Note: the PDK is modified. The flow below ran on IHP SG13G2 with a modified .lib file, in which the cells' delays, pin capacitances and power were randomly rescaled. The results are therefore not those of the original IHP SG13G2. The other PDK files (.lef, .gds, wire RC) are unchanged.

## src/rtl/count_watch_pkg.sv

```systemverilog
// Shared types and default constants for the count_watch monitor.
package count_watch_pkg;

  localparam int unsigned DEFAULT_WIDTH  = 8;
  localparam int unsigned DEFAULT_WRAP_W = 4;

  localparam logic [DEFAULT_WIDTH-1:0] CNT_MAX = {DEFAULT_WIDTH{1'b1}};

  typedef enum logic [1:0] {
    StIdle,
    StArmed,
    StPend
  } state_t;

endpackage

```

## src/rtl/count_watch_if.sv

```systemverilog
// Signal bundle between the counter/control side (master) and the monitor (slave).
interface count_watch_if #(
  parameter int unsigned WIDTH  = 8,
  parameter int unsigned WRAP_W = 4
);

  logic              enable;
  logic [WIDTH-1:0]  count;
  logic              arm;
  logic [WIDTH-1:0]  threshold;
  logic              irq_ack;
  logic              irq;
  logic [WIDTH-1:0]  hit_count;
  logic              wrap_pulse;
  logic [WRAP_W-1:0] wrap_total;
  logic              overflow;

  modport master (
    output enable, count, arm, threshold, irq_ack,
    input  irq, hit_count, wrap_pulse, wrap_total, overflow
  );

  modport slave (
    input  enable, count, arm, threshold, irq_ack,
    output irq, hit_count, wrap_pulse, wrap_total, overflow
  );

endinterface

```

## src/rtl/count_watch_wrap_detector.sv

```systemverilog
// Detects max->0 wrap of a running counter and keeps a wrap tally with sticky overflow.
module count_watch_wrap_detector #(
  parameter int unsigned WIDTH  = 8,
  parameter int unsigned WRAP_W = 4
) (
  input  logic              clk,
  input  logic              rst,
  input  logic              enable,
  input  logic [WIDTH-1:0]  count,
  output logic              wrap_pulse,
  output logic [WRAP_W-1:0] wrap_total,
  output logic              overflow
);

  localparam logic [WIDTH-1:0] MaxVal = {WIDTH{1'b1}};

  logic [WIDTH-1:0]  prev_q;
  logic              valid_q;
  logic              enable_q;
  logic              pulse_q;
  logic [WRAP_W-1:0] total_q;
  logic              overflow_q;
  logic              wrap_det;

  // enable_q is the enable seen on the edge that moved count from prev_q to its current value.
  assign wrap_det = valid_q && enable_q && (prev_q == MaxVal) && (count == '0);

  always_ff @(posedge clk or posedge rst) begin
    if (rst) begin
      prev_q     <= '0;
      valid_q    <= 1'b0;
      enable_q   <= 1'b0;
      pulse_q    <= 1'b0;
      total_q    <= '0;
      overflow_q <= 1'b0;
    end else begin
      prev_q   <= count;
      valid_q  <= 1'b1;
      enable_q <= enable;
      pulse_q  <= wrap_det;
      if (wrap_det) begin
        total_q <= total_q + 1'b1;
        if (total_q == '1) begin
          overflow_q <= 1'b1;
        end
      end
    end
  end

  assign wrap_pulse = pulse_q;
  assign wrap_total = total_q;
  assign overflow   = overflow_q;

endmodule

```

## src/rtl/count_watch.sv

```systemverilog
// Counter monitor: wrap tally plus an armed threshold-match interrupt with acknowledge.
module count_watch
  import count_watch_pkg::*;
#(
  parameter int unsigned WIDTH  = DEFAULT_WIDTH,
  parameter int unsigned WRAP_W = DEFAULT_WRAP_W
) (
  input logic         clk,
  input logic         rst,
  count_watch_if.slave bus
);

  state_t           state_q, state_d;
  logic [WIDTH-1:0] thr_q, thr_d;
  logic [WIDTH-1:0] hit_q, hit_d;
  logic             irq_q, irq_d;

  count_watch_wrap_detector #(
    .WIDTH  (WIDTH),
    .WRAP_W (WRAP_W)
  ) u_wrap_detector (
    .clk        (clk),
    .rst        (rst),
    .enable     (bus.enable),
    .count      (bus.count),
    .wrap_pulse (bus.wrap_pulse),
    .wrap_total (bus.wrap_total),
    .overflow   (bus.overflow)
  );

  always_comb begin
    state_d = state_q;
    thr_d   = thr_q;
    hit_d   = hit_q;
    irq_d   = irq_q;
    unique case (state_q)
      StIdle: begin
        if (bus.arm) begin
          state_d = StArmed;
          thr_d   = bus.threshold;
        end
      end
      StArmed: begin
        // A match takes priority over a simultaneous re-arm.
        if (bus.count == thr_q) begin
          state_d = StPend;
          hit_d   = bus.count;
          irq_d   = 1'b1;
        end else if (bus.arm) begin
          thr_d = bus.threshold;
        end
      end
      StPend: begin
        if (bus.irq_ack) begin
          state_d = StIdle;
          irq_d   = 1'b0;
        end
      end
      default: begin
        state_d = StIdle;
        irq_d   = 1'b0;
      end
    endcase
  end

  always_ff @(posedge clk or posedge rst) begin
    if (rst) begin
      state_q <= StIdle;
      thr_q   <= '0;
      hit_q   <= '0;
      irq_q   <= 1'b0;
    end else begin
      state_q <= state_d;
      thr_q   <= thr_d;
      hit_q   <= hit_d;
      irq_q   <= irq_d;
    end
  end

  assign bus.irq       = irq_q;
  assign bus.hit_count = hit_q;

endmodule

```

## src/flat_wrapper.sv

```systemverilog
// flat-port wrapper written by rule: the top's interface ports become plain ports
module count_watch_flat import count_watch_pkg::*;
#(
  parameter int unsigned WIDTH  = DEFAULT_WIDTH,
  parameter int unsigned WRAP_W = DEFAULT_WRAP_W
)
  (clk, rst, bus_enable, bus_count, bus_arm, bus_threshold, bus_irq_ack, bus_irq, bus_hit_count, bus_wrap_pulse, bus_wrap_total, bus_overflow);
  count_watch_if #(.WIDTH(WIDTH), .WRAP_W(WRAP_W)) bus_i ();
  input logic clk;
  input logic rst;
  input wire logic [$bits(bus_i.enable)-1:0] bus_enable;
  input wire logic [$bits(bus_i.count)-1:0] bus_count;
  input wire logic [$bits(bus_i.arm)-1:0] bus_arm;
  input wire logic [$bits(bus_i.threshold)-1:0] bus_threshold;
  input wire logic [$bits(bus_i.irq_ack)-1:0] bus_irq_ack;
  output wire logic [$bits(bus_i.irq)-1:0] bus_irq;
  output wire logic [$bits(bus_i.hit_count)-1:0] bus_hit_count;
  output wire logic [$bits(bus_i.wrap_pulse)-1:0] bus_wrap_pulse;
  output wire logic [$bits(bus_i.wrap_total)-1:0] bus_wrap_total;
  output wire logic [$bits(bus_i.overflow)-1:0] bus_overflow;
  assign bus_i.enable = bus_enable;
  assign bus_i.count = bus_count;
  assign bus_i.arm = bus_arm;
  assign bus_i.threshold = bus_threshold;
  assign bus_i.irq_ack = bus_irq_ack;
  assign bus_irq = bus_i.irq;
  assign bus_hit_count = bus_i.hit_count;
  assign bus_wrap_pulse = bus_i.wrap_pulse;
  assign bus_wrap_total = bus_i.wrap_total;
  assign bus_overflow = bus_i.overflow;
  count_watch #(.WIDTH(WIDTH), .WRAP_W(WRAP_W)) u_core (.clk(clk), .rst(rst), .bus(bus_i));
endmodule
```

## config.mk

```make
export PLATFORM = ihp-sg13g2
export DESIGN_NAME = count_watch_flat
export DESIGN_NICKNAME = d
export VERILOG_FILES = /design/src/rtl/count_watch_pkg.sv /design/src/rtl/count_watch_if.sv /design/src/rtl/count_watch_wrap_detector.sv /design/src/rtl/count_watch.sv /design/src/flat_wrapper.sv
export SDC_FILE = /design/constraint.sdc
export NUM_CORES = 1
export LEC_CHECK = 0
export BUFFER_PORTS_ARGS = -buffer_cell sg13g2_buf_2
export CAP_MARGIN = 20
export CORE_MARGIN = 35
export CORE_UTILIZATION = 35
export DETAILED_ROUTE_END_ITERATION = 12
export HOLD_SLACK_MARGIN = 0.03
export LIB_FILES = /design/modified/sg13g2_stdcell_typ_1p20V_25C.lib
export PLACE_DENSITY = 0.59
export SETUP_SLACK_MARGIN = 0.2
export SLEW_MARGIN = 20
export SYNTH_ARGS = -nofsm -noshare
export SYNTH_HDL_FRONTEND = slang
export SYNTH_SLANG_ARGS = --single-unit
```

## constraint.sdc

```tcl
create_clock -name clk -period 0.9 [get_ports clk]
set_input_delay 0.18 -clock clk [delete_from_list [all_inputs] [get_ports clk]]
set_output_delay 0.18 -clock clk [all_outputs]
set_load 0.05 [all_outputs]
```

## ihp-sg13g2_excerpts/config.mk

```make
# From ihp-sg13g2/config.mk (excerpt)
# The design's config.mk overrides what is set with ?=.
export DONT_USE_CELLS += \
sg13g2_lgcp_1 \
sg13g2_sighold \
sg13g2_slgcp_1 \
sg13g2_dfrbp_2
export IO_PLACER_V ?= Metal2
export IO_PLACER_H ?= Metal3
export CORE_MARGIN ?= 17.5
export PLACE_DENSITY ?= 0.65
export MIN_ROUTING_LAYER    ?= Metal2
export MAX_ROUTING_LAYER    ?= Metal5
```

## ihp-sg13g2_excerpts/tech.lef

```lef
# From ihp-sg13g2/lef/sg13g2_tech.lef (excerpt)
LAYER Metal2
  TYPE ROUTING ;
  DIRECTION VERTICAL ;
  PITCH 0.48 ;
  WIDTH 0.20 ;
END Metal2
LAYER Metal3
  TYPE ROUTING ;
  DIRECTION HORIZONTAL ;
  PITCH 0.42 ;
  WIDTH 0.20 ;
END Metal3
LAYER Metal4
  TYPE ROUTING ;
  DIRECTION VERTICAL ;
  PITCH 0.48 ;
  WIDTH 0.20 ;
END Metal4
LAYER Metal5
  TYPE ROUTING ;
  DIRECTION HORIZONTAL ;
  PITCH 0.42 ;
  WIDTH 0.20 ;
END Metal5
# From ihp-sg13g2/lef/sg13g2_stdcell.lef (excerpt)
SITE CoreSite
  CLASS CORE ;
  SIZE 0.48 BY 3.78 ;
END CoreSite
```

## ihp-sg13g2_excerpts/setRC.tcl

```tcl
# From ihp-sg13g2/setRC.tcl (excerpt)
# Resistance in kohm and capacitance in pF, per um of wire. Final timing uses extracted values instead.
set_layer_rc -layer Metal2 -resistance 2.53519E-03 -capacitance 1.69121E-04
set_layer_rc -layer Metal3 -resistance 1.54329E-03 -capacitance 1.82832E-04
set_layer_rc -layer Metal4 -resistance 6.31424E-04 -capacitance 1.66454E-04
set_layer_rc -layer Metal5 -resistance 6.84051E-04 -capacitance 8.57431E-05
set_wire_rc -signal -resistance 2.07259E-03 -capacitance 1.73072E-04
set_wire_rc -clock -resistance 2.48603E-03 -capacitance 1.44812E-04
```

## ihp-sg13g2_excerpts/modified/cells.lib

```liberty
/* Modified .lib (not the original IHP SG13G2 values) */
/* An excerpt, not the whole library; the values are the modified ones that the flow read. It holds,
   for a selection of cell families, the type with the most total area after synthesis of run 1. It
   also covers part of the worst setup path after synthesis of run 1. Some of that path's arcs have
   their delay table, with only the index points near the path's slews and loads. Of an arc's
   conditions, only those that set its delay on the path are kept. Further tables are examples, with
   their first few index points only. Everything else is left out. */
/* /design/modified/sg13g2_stdcell_typ_1p20V_25C.lib (modified) */
library (sg13g2_stdcell_typ_1p20V_25C) {
  delay_model : table_lookup;
  capacitive_load_unit (1,pf);
  leakage_power_unit : "1pW";
  time_unit : "1ns";
  voltage_unit : "1V";
  nom_voltage : 1.2;
  power_lut_template (POWER_7x7ds1) {
    variable_1 : input_transition_time;
    variable_2 : total_output_net_capacitance;
  }
  lu_table_template (TIMING_DELAY_7x7ds1) {
    variable_1 : input_net_transition;
    variable_2 : total_output_net_capacitance;
  }
  power_lut_template (passive_POWER_7x1ds1) {
    variable_1 : input_transition_time;
  }
  cell (sg13g2_a22oi_1) {
    area : 10.8486;
    cell_leakage_power : 161.083;
    pin (Y) {
      direction : "output";
      function : "!((A1*A2)+(B1*B2))";
      timing () {
        related_pin : "A1";
        timing_sense : negative_unate;
        timing_type : combinational;
        cell_rise (TIMING_DELAY_7x7ds1) {
          index_1 ("0.0186, 0.0966, 0.174");
          index_2 ("0.001, 0.0234");
          values ( \
            "0.0410972, 0.141018", \
            "0.0623413, 0.166331", \
            "0.0749744, 0.1874" \
          );
        }
      }
    }
    pin (A1) {
      direction : "input";
      capacitance : 0.00304154;
    }
    pin (A2) {
      direction : "input";
      capacitance : 0.00303378;
    }
    pin (B1) {
      direction : "input";
      capacitance : 0.00297711;
    }
    pin (B2) {
      direction : "input";
      capacitance : 0.00295508;
    }
  }
  cell (sg13g2_and2_1) {
    area : 9.072;
    cell_leakage_power : 111.464;
    pin (X) {
      direction : "output";
      function : "(A*B)";
      timing () {
        related_pin : "A";
        timing_sense : positive_unate;
        timing_type : combinational;
        cell_rise (TIMING_DELAY_7x7ds1) {
          index_1 ("0.0186, 0.0966");
          index_2 ("0.001, 0.0234, 0.039");
          values ( \
            "0.0676235, 0.137784, 0.182361", \
            "0.100457, 0.17161, 0.216109" \
          );
        }
      }
    }
    pin (A) {
      direction : "input";
      capacitance : 0.00259341;
    }
    pin (B) {
      direction : "input";
      capacitance : 0.00258684;
    }
  }
  cell (sg13g2_buf_4) {
    area : 14.5152;
    cell_leakage_power : 232.774;
    pin (X) {
      direction : "output";
      function : "A";
      timing () {
        related_pin : "A";
        timing_sense : positive_unate;
        timing_type : combinational;
        cell_rise (TIMING_DELAY_7x7ds1) {
          index_1 ("0.0186, 0.0966");
          index_2 ("0.001, 0.0936, 0.156");
          values ( \
            "0.0651937, 0.134754, 0.175254", \
            "0.103557, 0.174206, 0.214495" \
          );
        }
      }
    }
    pin (A) {
      direction : "input";
      capacitance : 0.00348002;
    }
  }
  cell (sg13g2_dfrbpq_1) {
    area : 48.9888;
    cell_leakage_power : 301.204;
    pin (Q) {
      direction : "output";
      function : "IQ";
      timing () {
        related_pin : "CLK";
        timing_sense : non_unate;
        timing_type : rising_edge;
        cell_rise (TIMING_DELAY_7x7ds1) {
          index_1 ("0.0186, 0.0966");
          index_2 ("0.001, 0.0234, 0.039");
          values ( \
            "0.106292, 0.150658, 0.180113", \
            "0.13184, 0.176597, 0.206131" \
          );
        }
      }
    }
    pin (CLK) {
      direction : "input";
      capacitance : 0.00243732;
      internal_power () {
        rise_power (passive_POWER_7x1ds1) {
          index_1 ("0.0186, 0.0966, 0.174");
          values ( \
            "0.0175644, 0.0169502, 0.0169922" \
          );
        }
      }
    }
    pin (D) {
      direction : "input";
      capacitance : 0.00124927;
    }
    pin (RESET_B) {
      direction : "input";
      capacitance : 0.00447626;
    }
    ff (IQ,IQN) {
      clear : "RESET_B'";
      clocked_on : "CLK";
      next_state : "D";
    }
  }
  cell (sg13g2_inv_1) {
    area : 5.4432;
    cell_leakage_power : 58.593;
    pin (Y) {
      direction : "output";
      function : "!(A)";
      timing () {
        related_pin : "A";
        timing_sense : negative_unate;
        timing_type : combinational;
        cell_rise (TIMING_DELAY_7x7ds1) {
          index_1 ("0.0186, 0.0966");
          index_2 ("0.001, 0.0234, 0.039");
          values ( \
            "0.0205647, 0.0848969, 0.128137", \
            "0.0398334, 0.127379, 0.172342" \
          );
        }
      }
    }
    pin (A) {
      direction : "input";
      capacitance : 0.00260938;
    }
  }
  cell (sg13g2_mux2_1) {
    area : 18.144;
    cell_leakage_power : 160.12;
    pin (X) {
      direction : "output";
      function : "(!S*A0)+(S*A1)";
      timing () {
        related_pin : "A0";
        timing_sense : positive_unate;
        timing_type : combinational;
        cell_rise (TIMING_DELAY_7x7ds1) {
          index_1 ("0.0186, 0.0966, 0.174");
          index_2 ("0.001, 0.0234, 0.039");
          values ( \
            "0.0544337, 0.103091, 0.133675", \
            "0.0789026, 0.127789, 0.15844", \
            "0.0955535, 0.145055, 0.175805" \
          );
        }
      }
      internal_power () {
        related_pin : "S";
        rise_power (POWER_7x7ds1) {
          index_1 ("0.0186, 0.0966, 0.174");
          index_2 ("0.001, 0.0234");
          values ( \
            "0.0125259, 0.0130512", \
            "0.0123999, 0.0128985", \
            "0.0123568, 0.0127577" \
          );
        }
      }
    }
    pin (A0) {
      direction : "input";
      capacitance : 0.00278055;
    }
    pin (A1) {
      direction : "input";
      capacitance : 0.00288461;
    }
    pin (S) {
      direction : "input";
      capacitance : 0.00505031;
    }
  }
  cell (sg13g2_nand4_1) {
    area : 10.8864;
    cell_leakage_power : 101.645;
    pin (Y) {
      direction : "output";
      function : "!(A*B*C*D)";
      timing () {
        related_pin : "B";
        timing_sense : negative_unate;
        timing_type : combinational;
        cell_fall (TIMING_DELAY_7x7ds1) {
          index_1 ("0.0966, 0.174, 0.3294");
          index_2 ("0.001, 0.0234");
          values ( \
            "0.0796257, 0.230604", \
            "0.0947395, 0.255508", \
            "0.116578, 0.300799" \
          );
        }
      }
    }
    pin (A) {
      direction : "input";
      capacitance : 0.00315813;
    }
    pin (B) {
      direction : "input";
      capacitance : 0.00331137;
    }
    pin (C) {
      direction : "input";
      capacitance : 0.00333198;
    }
    pin (D) {
      direction : "input";
      capacitance : 0.00329927;
    }
  }
  cell (sg13g2_nor4_2) {
    area : 21.7728;
    cell_leakage_power : 113.735;
    pin (Y) {
      direction : "output";
      function : "!(A+B+C+D)";
      timing () {
        related_pin : "C";
        timing_sense : negative_unate;
        timing_type : combinational;
        cell_rise (TIMING_DELAY_7x7ds1) {
          index_1 ("0.0186, 0.0966, 0.174");
          index_2 ("0.001, 0.0468");
          values ( \
            "0.0914896, 0.366506", \
            "0.115165, 0.392629", \
            "0.13108, 0.416917" \
          );
        }
      }
    }
    pin (A) {
      direction : "input";
      capacitance : 0.00593165;
    }
    pin (B) {
      direction : "input";
      capacitance : 0.00588867;
    }
    pin (C) {
      direction : "input";
      capacitance : 0.00584222;
    }
    pin (D) {
      direction : "input";
      capacitance : 0.00569999;
    }
  }
  cell (sg13g2_o21ai_1) {
    area : 9.072;
    cell_leakage_power : 92.4472;
    pin (Y) {
      direction : "output";
      function : "!((A1+A2)*B1)";
      timing () {
        related_pin : "A1";
        timing_sense : negative_unate;
        timing_type : combinational;
        cell_rise (TIMING_DELAY_7x7ds1) {
          index_1 ("0.0186, 0.0966");
          index_2 ("0.001, 0.0234");
          values ( \
            "0.0528048, 0.176665", \
            "0.0753252, 0.202265" \
          );
        }
      }
    }
    pin (A1) {
      direction : "input";
      capacitance : 0.00354013;
    }
    pin (A2) {
      direction : "input";
      capacitance : 0.00350763;
    }
    pin (B1) {
      direction : "input";
      capacitance : 0.00337011;
    }
  }
  cell (sg13g2_or4_1) {
    area : 14.5152;
    cell_leakage_power : 89.3585;
    pin (X) {
      direction : "output";
      function : "(A+B+C+D)";
      timing () {
        related_pin : "A";
        timing_sense : positive_unate;
        timing_type : combinational;
        cell_fall (TIMING_DELAY_7x7ds1) {
          index_1 ("0.0186, 0.0966");
          index_2 ("0.001, 0.0234, 0.039");
          values ( \
            "0.163966, 0.240497, 0.276632", \
            "0.187009, 0.263521, 0.300289" \
          );
        }
      }
    }
    pin (A) {
      direction : "input";
      capacitance : 0.00269136;
    }
    pin (B) {
      direction : "input";
      capacitance : 0.00259704;
    }
    pin (C) {
      direction : "input";
      capacitance : 0.00256297;
    }
    pin (D) {
      direction : "input";
      capacitance : 0.00247758;
    }
  }
  cell (sg13g2_tiehi) {
    area : 7.2576;
    cell_leakage_power : 53.4208;
    pin (L_HI) {
      direction : "output";
      function : "1";
    }
  }
  cell (sg13g2_xnor2_1) {
    area : 14.5152;
    cell_leakage_power : 204.505;
    pin (Y) {
      direction : "output";
      function : "!(A^B)";
      timing () {
        related_pin : "B";
        timing_sense : positive_unate;
        timing_type : combinational;
        when : "A";
        cell_fall (TIMING_DELAY_7x7ds1) {
          index_1 ("0.0966, 0.174");
          index_2 ("0.001, 0.0234, 0.039");
          values ( \
            "0.128908, 0.24505, 0.324214", \
            "0.154688, 0.272264, 0.351401" \
          );
        }
      }
      internal_power () {
        related_pin : "B";
        rise_power (POWER_7x7ds1) {
          index_1 ("0.0186, 0.0966, 0.174");
          index_2 ("0.001, 0.0234, 0.039");
          values ( \
            "0.0122502, 0.0121993, 0.0119213", \
            "0.0117309, 0.0119737, 0.0119147", \
            "0.0117395, 0.0119952, 0.0119105" \
          );
        }
      }
    }
    pin (A) {
      direction : "input";
      capacitance : 0.00601532;
    }
    pin (B) {
      direction : "input";
      capacitance : 0.00544449;
    }
  }
}
```

# results with the modified .lib
# Use of the excerpt's cells after synthesis of run 1
# synth_cells_by_type
lib_cell	count	area_um2
dfrbpq_1	35	1714.6
xnor2_1	11	159.7
mux2_1	8	145.2
nand4_1	13	141.5
and2_1	11	99.8
o21ai_1	10	90.7
a22oi_1	8	86.8
nor4_2	3	65.3
buf_4	2	29.0
inv_1	4	21.8
or4_1	1	14.5
tiehi	1	7.3
types not in the excerpt (12)	27	274.0
all cells	134	2850.1

# Slew, load and delay along the worst setup path after synthesis of run 1
# Ideal clock, no wire load.
# synth_launch
path_kind	in2reg
input_arrival_ns	0.1800
# synth_arcs
lib_cell	pins	edges	input_transition_ns	load_cap_pF	arc_delay_ns
or4_1	A -> X	fall -> fall	0.0000	0.0058	0.1749
nor4_2	C -> Y	fall -> rise	0.0449	0.0129	0.1711
nand4_1	B -> Y	rise -> fall	0.1726	0.0087	0.1499
xnor2_1	B -> Y	fall -> fall	0.1253	0.0013	0.1398
# synth_capture
arrival_ns	0.8158
required_ns	0.8117
setup_slack_ns	-0.0040

# results with the modified .lib
==> flow_summary.json, run 1 <==
{
  "status": "complete, no violations",
  "rsz0062_at_grt": "true",
  "fmax_ghz": 1.124,
  "firstDrtPassIters": 4,
  "die_h_microns": 160.2,
  "fin_crit_ns": 0.8897,
  "crit_type": "reg -> reg",
  "rows": 23,
  "worst-path-buf-inv": 1,
  "syn2layout_area_growth_pct": 34.05,
  "crit_slowest_cell": "nand4_1",
  "seq_area_frac_synth_pct": 60.16,
  "nWellTaps": 0,
  "hold_viol": 0,
  "cpPeakStageDelay_ns": 0.16,
  "synth.avg_cell_area_sq_um": 21.27,
  "root_buffer": "buf_4",
  "layout.cells.non_filler": 228,
  "die_w_microns": 160.2,
  "multi_input_area_sq_um": 1047,
  "slew_headroom_pct": 92.43,
  "powerDensity_nw_per_um2": 1439,
  "drc": 0,
  "dr_total_vias": 1284,
  "cts_tree": "done",
  "register_area_sq_um": 1724,
  "antenna_cells": 0,
  "arrival_ns": 1.01,
  "routed_via_density": 5.632,
  "gp_congestion": 0.5341,
  "tightest_slew_ns": 0.1898,
  "cp.required_ns": 1.02,
  "htreeDepth": 3,
  "cts_sinks": 35,
  "crit_path_start_kind": "flip-flop",
  "clk_latency_ns": 0.20,
  "num_io_pins": 36,
  "io_buffers": 35,
  "clockBufferDepth": 2,
  "reg2reg_setup_slack_ns": 0.01,
  "synth_area_leaders": "dfrbpq_1 60%, xnor2_1 5.6%, mux2_1 5.1%",
  "worst_slack_ns": 0.01027,
  "dpl.cell_count": 200,
  "critPathCaptureType": "flip-flop",
  "wl_metal2_microns": 3354,
  "routed-wl-metal4_microns": 74,
  "synth_area_leader_cell": "dfrbpq_1",
  "crit_family": "simple AND/OR/NAND/NOR gates",
  "drive_above_1_share_pct": 30.26,
  "hpwl_microns": 4756,
  "wl_metal3_microns": 2598,
  "wire_per_inst_microns": 26.44,
  "place_ws_ns": -0.1441,
  "grt_first_pass_wirelength_microns": 8906,
  "drtAntennaViolNets": 0,
  "grt_pass1_vias": 1288,
  "syn-num-nets": 155,
  "fillers": 469,
  "synth_top_area_share_pct": 60.16,
  "p_leak_nw": 238.2,
  "period_share_pct": 98.86,
  "synth_area_sq_um": 2850,
  "fin_nets": 246,
  "drv_fanout": 0,
  "grt_max_degree": 9,
  "coreArea_sq_um": 7804,
  "routed_wl_microns": 6029,
  "final_max_slew_viol_count": 0,
  "min_path_type": "in -> reg",
  "globalRouteTotalUtil_pct": 3.189,
  "drv_cap": 0,
  "r2r-start": "u_core.thr_q[1]",
  "hold_ws_ns": 0.05671,
  "dr.first_iter.drc_count": 49,
  "ys_ff_latch": 35,
  "synthCells": 134,
  "ys_warn_count": 1,
  "grt_antenna_before_repair": 0,
  "cp-startpoint": "u_core.thr_q[1]",
  "hp-start": "bus_enable",
  "fp.dieArea_sq_um": 25680,
  "cp_cell_sequence": "xnor2_1 -> nand4_1 -> nor4_2 -> buf_2 -> mux2_1",
  "top_layer": "Metal5",
  "yosysUniqueCellTypes": 24,
  "vdd_ir_drop_max_mv": 14.20,
  "initial_utilization_pct": 36.53,
  "setup_viol": 0,
  "cts_made_buffers": 9,
  "path_clk_slew_ns": 0.04,
  "cp_max_fo": 4,
  "gr-total-overflow": 0,
  "clock_skew_ns": 0.004625
}
## path summary, 6_finish.rpt
check | endpoint | cells past startpoint
worst max register to register | u_core.bus.hit_count[2] | 5
worst min register to register | u_core.u_wrap_detector.overflow | 2
min in group asynchronous | u_core.u_wrap_detector.overflow | 2
worst max-delay path | u_core.bus.hit_count[2] | 5
max in group asynchronous | u_core.thr_q[7] | 3
worst min-delay path | u_core.u_wrap_detector.enable_q | 1
## registers in the layout, summed over array words and instances (netlist names), 2 cells and up
signal and flops:
u_core.bus.hit_count 8, u_core.state_q 2, u_core.thr_q 8, u_core.u_wrap_detector.prev_q 8, u_core.u_wrap_detector.wrap_total 4
## per-layer routing
layer / global-route usage, % / vias up
Metal5: 0 / -
Metal2: 7.937 / 565
Metal3: 5.103 / 18
Metal1: - / 699
Metal4: 0 / 2
## cell type report
cell class                 instances  area share, %
multi-input combinational         88          27.40
clock inverter                     5         0.7123
tie                                1         0.1899
clock buffer                       9          3.419
sequential                        35          45.11
timing repair buffer              86          22.55
inverter                           4         0.6173
## metrics by stage
stage          cell area [sq um]  setup TNS (ns)  utilization, %  power, mW
5_1_grt                     3821         -0.7360           48.97      5.666
3_3_place_gp                3407          -1.831           43.66      4.579
2_1_floorplan               2872      -0.0008706               -      4.288
6_report                    3821               0           48.97      5.500
4_1_cts                     3761               0           48.20      5.511
3_5_place_dp                3407          -2.667           43.66      4.595
## placed cells by master, fill, tap and decap left out, types with 10 or more instances in the layout
| cell | count |
|---|---|
| buf_2 | 37 |
| xnor2_1 | 11 |
| and2_1 | 11 |
| dfrbpq_1 | 30 |
| buf_4 | 10 |
| o21ai_1 | 10 |
| nand4_1 | 13 |
| buf_1 | 38 |
| nand3_1 | 10 |
| buf_8 | 10 |
## report_power, final
group	total [mW]	internal (mW)	switching [mW]
Clock	0.821	0.494	0.327
Combinational	0.918	0.460	0.458
Sequential	3.76	3.70	0.0621
## worst reg2reg max path: stages, from the launching register on
cell	delay [ns]
dfrbpq_1	0.13
xnor2_1	0.13
nand4_1	0.16
nor4_2	0.14
buf_2	0.14
mux2_1	0.12
## cell usage after synthesis, drive strengths merged
| cell | number |
|---|---|
| o21ai | 10 |
| and3 | 1 |
| a21o | 2 |
| nor2 | 2 |
| nand2b | 2 |
| nor4 | 3 |
| inv | 4 |
| dfrbpq | 35 |
| xnor2 | 11 |
| nand2 | 1 |
| nor3 | 2 |
| a22oi | 8 |
| and4 | 1 |
| tiehi | 1 |
| nand4 | 13 |
| and2 | 11 |
| nor2b | 1 |
| mux2 | 8 |
| nand3 | 10 |
| buf | 6 |
| or4 | 1 |
| xor2 | 1 |
## cell families (layout without fill, tap and decap cells)
kind of cell              Yosys count  in the layout  synth area share (%)
AOI/OAI and AO/OA                  20             20                 7.119
xor gates and xnor gates           12             12                 6.111
buffers and inverters              10            104                 3.374
DFF                                35             35                 60.16
muxes                               8              8                 5.093
other                               1              1                0.2546
and+or+nand+nor                    48             48                 17.89
## repair_timing
| action | in CTS | in global routing |
|---|---|---|
| hold buffers | 0 | 0 |
| hold endpoints to repair | 0 | 0 |
| gates resized for setup | 18 | 7 |
| endpoints found under the setup margin | 24 | 27 |
| setup buffers | 13 | 1 |
| gates cloned | 0 | 0 |
| pin swaps | 33 | 10 |
Power figures use the tool's default switching activity.
==> run 2: changes to the inputs <==
- clock period: 0.9 -> 0.8 ns (I/O delays scaled with it)
# results with the modified .lib
==> run 2 against run 1 <==
Compared with the run above:
- the flow now finishes with violations (negative setup slack)
- clock power increased by 14%
- sequential power increased by 14%
- sequential share of layout area decreased by 2.6 points
- worst hold slack got worse by 0.0017 ns
- cell count increased by 3.5%
- critical path depth unchanged
- largest power group unchanged
- clock skew increased by 0.00075 ns
==> flow_summary.json, run 2 (synthesized netlist as in run 1, its figures left out) <==
{
  "rsz0062_at_grt": "true",
  "tns_ns": -1.653,
  "fmax_ghz": 1.088,
  "rows": 23,
  "slew_headroom_pct": 91.94,
  "drive_above_1_share_pct": 32.63,
  "vdd_ir_drop_max_mv": 6.888,
  "fp.dieArea_sq_um": 25680,
  "fin_nets": 254,
  "hold_ws_ns": 0.05497,
  "crit_slowest_cell": "nor4_2",
  "initial_utilization_pct": 36.53,
  "multi_input_area_sq_um": 1041,
  "nWellTaps": 0,
  "die_w_microns": 160.2,
  "clock_skew_ns": 0.005380,
  "final_max_slew_viol_count": 0,
  "crit_type": "reg -> reg",
  "root_buffer": "buf_4",
  "fillers": 444,
  "cp_max_fo": 6,
  "routed_via_density": 5.492,
  "cts_made_buffers": 9,
  "clockBufferDepth": 2,
  "failed_checks": "negative setup slack",
  "io_buffers": 35,
  "period_share_pct": 114.9,
  "min_path_type": "in -> reg",
  "syn2layout_area_growth_pct": 43.60,
  "grt_first_pass_wirelength_microns": 9115,
  "critPathCaptureType": "flip-flop",
  "combPwrFrac_pct": 19.7,
  "switching_share_pct": 15.42,
  "dpl_cell_area_sq_um": 3440,
  "die_h_microns": 160.2,
  "worst-path-buf-inv": 1,
  "htreeDepth": 3,
  "seqPwrFrac_pct": 65.8,
  "arrival_ns": 1.04,
  "path_clk_slew_ns": 0.04,
  "num_io_pins": 36,
  "grt_antenna_before_repair": 0,
  "wire_per_inst_microns": 26.25,
  "drv_cap": 0,
  "hold_viol": 0,
  "cpPeakStageDelay_ns": 0.16,
  "powerDensity_nw_per_um2": 1586,
  "setup_viol": 19,
  "drtAntennaViolNets": 0,
  "pwr-share-clk_pct": 14.5,
  "cts_tree": "done",
  "cts_sinks": 35,
  "cp.required_ns": 0.92,
  "worst_slack_ns": -0.1192,
  "p_int_mw": 5.489,
  "most-common-layout-cells": "45 x buf_1, 24 x buf_2, 21 x dfrbpq_1",
  "crit_path_start_kind": "flip-flop",
  "register_area_sq_um": 1740,
  "report.power.total_mw": 6.491,
  "p_leak_nw": 228.0,
  "gr-total-overflow": 0,
  "power.switching_mw": 1.001,
  "gp_congestion": 0.5368,
  "globalRouteTotalUtil_pct": 3.249,
  "layout.cells.non_filler": 236,
  "fin_crit_ns": 0.9192,
  "drc": 0,
  "firstDrtPassIters": 4,
  "grt_pass1_vias": 1327,
  "dr_total_vias": 1296,
  "crit_family": "simple AND/OR/NAND/NOR gates",
  "dr.first_iter.drc_count": 65,
  "dpl.cell_count": 205,
  "layout_commonest_cell": "buf_1",
  "grt_max_degree": 9,
  "cp_cell_sequence": "xnor2_1 -> nand4_1 -> nor4_2 -> buf_4 -> mux2_1",
  "status": "complete, but fails checks",
  "tightest_slew_ns": 0.2020,
  "antenna_cells": 0,
  "final_cell_area_sq_um": 4093,
  "coreArea_sq_um": 7804,
  "drv_fanout": 0,
  "routed_wl_microns": 6195,
  "clk_latency_ns": 0.20,
  "hpwl_microns": 4816
}
## run 2: cell count changes in the layout (fill, tap and decap cells not counted), moves of 2 or more
cell	delta
buf_2	-13
buf_8	+10
dfrbpq_1	-9
dfrbpq_2	+9
buf_1	+7
dlygate4sd3_1	+2
## run 2: through the flow
| stage | worst slack [ns] | utilization (%) |
|---|---|---|
| after floorplan | -0.08031 | - |
| after global placement | -0.2157 | 44.08 |
| after detailed placement | -0.2577 | 44.08 |
| after CTS | -0.1207 | 50.43 |
| after global routing | -0.1832 | 52.45 |
| final | -0.1192 | 52.45 |
## run 2: final timing paths
path / end / slack [ns] / cells after the start / start
worst max-delay path: u_core.bus.hit_count[5] / -0.12 / 5 / u_core.thr_q[3]
worst min-delay path: u_core.u_wrap_detector.prev_q[2] / 0.05 / 1 / bus_count[2]
worst max register to register: u_core.bus.hit_count[5] / -0.12 / 5 / u_core.thr_q[3]
worst min register to register: u_core.u_wrap_detector.overflow / 0.21 / 2 / u_core.u_wrap_detector.overflow
max in group asynchronous: u_core.state_q[0] / 0.42 / 3 / rst
min in group asynchronous: u_core.u_wrap_detector.wrap_total[3] / 0.28 / 3 / rst
## run 2: worst reg2reg max path: cells and delay by family, from the launching register on
family                    cells  stage delay, ns
buffers and inverters         1            0.15
DFF                           1            0.13
and+or+nand+nor               2            0.31
xor gates and xnor gates      1            0.14
muxes                         1            0.11
## run 2: area by class of cell
class,instances,area share [%]
clock buffers,9,3.191
clock inverters,5,0.6649
inverters,4,0.5762
multi-input cells,88,25.44
flip-flops and latches,35,42.51
tie cells,1,0.1773
repair buffers,94,27.44
## run 2: power by group through the flow
stage / Combinational, mW / Clock (mW) / Sequential, mW
3_5_place_dp: 0.938 / 0 / 4.25
2_1_floorplan: 0.364 / 0 / 4.46
6_report: 1.28 / 0.939 / 4.27
3_3_place_gp: 0.923 / 0 / 4.25
4_1_cts: 1.22 / 0.965 / 4.25
5_1_grt: 1.34 / 1.04 / 4.29
## run 2: repair_timing
item	CTS	global route
cloned	0	0
hold buffers	0	2
pin swaps	21	11
endpoints found under the setup margin	40	39
resized for setup	47	12
setup buffers	5	10
hold endpoints to repair	0	2
## run 2: metal layers
metal | vias to the layer above | global-route usage, % | wire, microns
Metal5 | - | 0 | 0
Metal4 | 0 | 0 | 91
Metal3 | 28 | 5.090 | 2634
Metal2 | 556 | 8.227 | 3469
Metal1 | 712 | - | -
==> run 3: changes to the inputs <==
- CORE_ASPECT_RATIO: default -> 0.6
- RECOVER_POWER: default -> 25
# results with the modified .lib
==> run 3 against run 2 <==
Compared with the run above:
- the flow still finishes with violations (negative setup slack)
- die area rose by 1.6%
- via count rose by 3.5%
- sequential cell count did not move
- routed wire length rose by 7.4%
- cell count fell by 1.3%
- power barely moved
- core utilization rose by 1.6 points
- clock skew barely moved
- cell area fell by 1.5%
- fmax rose by 3.6%
- clock-buffer cell count did not move
- largest cell class unchanged
- highest routed layer unchanged
==> flow_summary.json, run 3 (synthesized netlist as in run 1, its figures left out) <==
{
  "final_max_slew_viol_count": 0,
  "crit_family": "simple AND/OR/NAND/NOR gates",
  "worst-path-buf-inv": 1,
  "nWellTaps": 0,
  "crit_slowest_cell": "nor4_2",
  "routed_via_density": 5.760,
  "p_int_mw": 5.475,
  "firstDrtPassIters": 4,
  "multi_input_area_sq_um": 1040,
  "drv_cap": 0,
  "rows": 17,
  "fin_crit_ns": 0.8872,
  "io_buffers": 35,
  "worst_setup_path_endpoint": "u_core.bus.hit_count[5]",
  "htreeDepth": 3,
  "fp.dieArea_sq_um": 26090,
  "gr-total-overflow": 0,
  "critPathCaptureType": "flip-flop",
  "crit_type": "reg -> reg",
  "drc": 0,
  "cpPeakStageDelay_ns": 0.17,
  "drv_fanout": 0,
  "grt_max_degree": 9,
  "setup_viol": 22,
  "hold_viol": 0,
  "switching_share_pct": 15.66,
  "routed_wl_microns": 6656,
  "cp_cell_sequence": "xnor2_1 -> nand3_1 -> nor4_2 -> buf_4 -> mux2_1",
  "globalRouteTotalUtil_pct": 3.398,
  "reg2reg_setup_slack_ns": -0.09,
  "register_area_sq_um": 1740,
  "fmax_ghz": 1.127,
  "worst_slack_ns": -0.08720,
  "layout_commonest_cell": "buf_1",
  "crit_path_start_kind": "flip-flop",
  "vdd_ir_drop_max_mv": 13.53,
  "cp-startpoint": "u_core.thr_q[4]",
  "syn2layout_area_growth_pct": 41.44,
  "gp_congestion": 0.5070,
  "arrival_ns": 1.01,
  "tightest_slew_ns": 0.1892,
  "wire_per_inst_microns": 28.57,
  "slew_headroom_pct": 92.45,
  "die_w_microns": 186.5,
  "drtAntennaViolNets": 0,
  "grt_antenna_before_repair": 0,
  "hpwl_microns": 5225,
  "period_share_pct": 110.9,
  "cp.required_ns": 0.92,
  "root_buffer": "buf_4",
  "grt_pass1_vias": 1401,
  "powerDensity_nw_per_um2": 1610,
  "cts_sinks": 35,
  "dpl_cell_area_sq_um": 3487,
  "combPwrFrac_pct": 19.6,
  "cts_tree": "done",
  "min_path_type": "in -> reg",
  "die_h_microns": 139.9,
  "initial_utilization_pct": 38.19,
  "reg2reg_to": "u_core.bus.hit_count[5]",
  "final_cell_area_sq_um": 4032,
  "seqPwrFrac_pct": 65.9,
  "path_clk_slew_ns": 0.04,
  "tns_ns": -1.113,
  "clock_skew_ns": 0.004992,
  "cts_made_buffers": 9,
  "dr_total_vias": 1342,
  "dr.first_iter.drc_count": 84,
  "rsz0062_at_grt": "true",
  "pwr-share-clk_pct": 14.5,
  "r2r-start": "u_core.thr_q[4]",
  "ff2ff_path_depth": 5,
  "layout.cells.non_filler": 233,
  "clk_latency_ns": 0.20,
  "drive_above_1_share_pct": 30.90,
  "antenna_cells": 0,
  "failed_checks": "negative setup slack",
  "num_io_pins": 36,
  "cp_max_fo": 6,
  "most-common-layout-cells": "46 x buf_1, 21 x buf_2, 21 x buf_8, 21 x dfrbpq_1, 14 x dfrbpq_2",
  "clockBufferDepth": 2,
  "coreArea_sq_um": 7464,
  "status": "complete, but fails checks",
  "dpl.cell_count": 209,
  "fillers": 405,
  "fin_nets": 251,
  "grt_first_pass_wirelength_microns": 9583,
  "power.switching_mw": 1.017,
  "crit_cells": 5,
  "p_leak_nw": 216.2,
  "place_ws_ns": -0.2999
}
==> run 3: changes by cell type in the layout (fill, tap and decap cells not counted), sizes merged <==
cell / delta
buf: -2
dlygate4sd3: -1
==> run 3: layout make-up <==
type / instances / area share [%]
clock buffer: 9 / 3.240
sequential: 35 / 43.16
multi-input combinational: 88 / 25.79
clock inverter: 5 / 0.6751
timing repair buffer: 91 / 26.42
tie: 1 / 0.1800
inverter: 4 / 0.5401
==> run 3: worst reg2reg max path: stages (launching register included) <==
cell	delay (ns)
dfrbpq_2	0.13
xnor2_1	0.13
nand3_1	0.12
nor4_2	0.17
buf_4	0.15
mux2_1	0.11
==> run 3: timing repair <==
item	CTS	global route
endpoints found under the hold margin	1	0
resized for setup	41	14
setup buffers	1	8
hold buffers	1	0
pin swaps	3	18
endpoints found under the setup margin	40	40
==> run 3: how the worst min path moves through the flow <==
stage | startpoint | endpoint | slack [ns] | cells past startpoint
after floorplan | bus_enable | u_core.u_wrap_detector.enable_q | 0.18 | 0
final | bus_count[3] | u_core.u_wrap_detector.prev_q[3] | 0.12 | 2
after global placement | u_core.u_wrap_detector.overflow | u_core.u_wrap_detector.overflow | 0.20 | 2
after detailed placement | u_core.u_wrap_detector.overflow | u_core.u_wrap_detector.overflow | 0.21 | 2
after CTS | bus_count[3] | u_core.u_wrap_detector.prev_q[3] | 0.11 | 2
after global routing | bus_count[3] | u_core.u_wrap_detector.prev_q[3] | 0.10 | 2
==> run 3: through the flow <==
stage	power (mW)	hold slack, ns	util [%]
floorplan	4.824	0.1819	-
global placement	5.214	0.2023	46.72
detailed placement	5.238	0.2088	46.72
CTS	6.449	0.1111	52.60
global route	6.662	0.1038	54.01
finish	6.492	0.1172	54.01
==> run 3: power groups by stage <==
stage	logic, mW	registers (mW)	clock network [mW]
after floorplan	0.364	4.46	0
after global placement	0.967	4.25	0
after detailed placement	0.985	4.25	0
after CTS	1.22	4.26	0.965
after global routing	1.33	4.29	1.04
final	1.27	4.28	0.940
==> run 3: per-layer routing <==
metal,global-route usage [%],wire [microns]
Metal4,0,92
Metal2,7.269,3239
Metal3,6.384,3324
Metal5,0,0
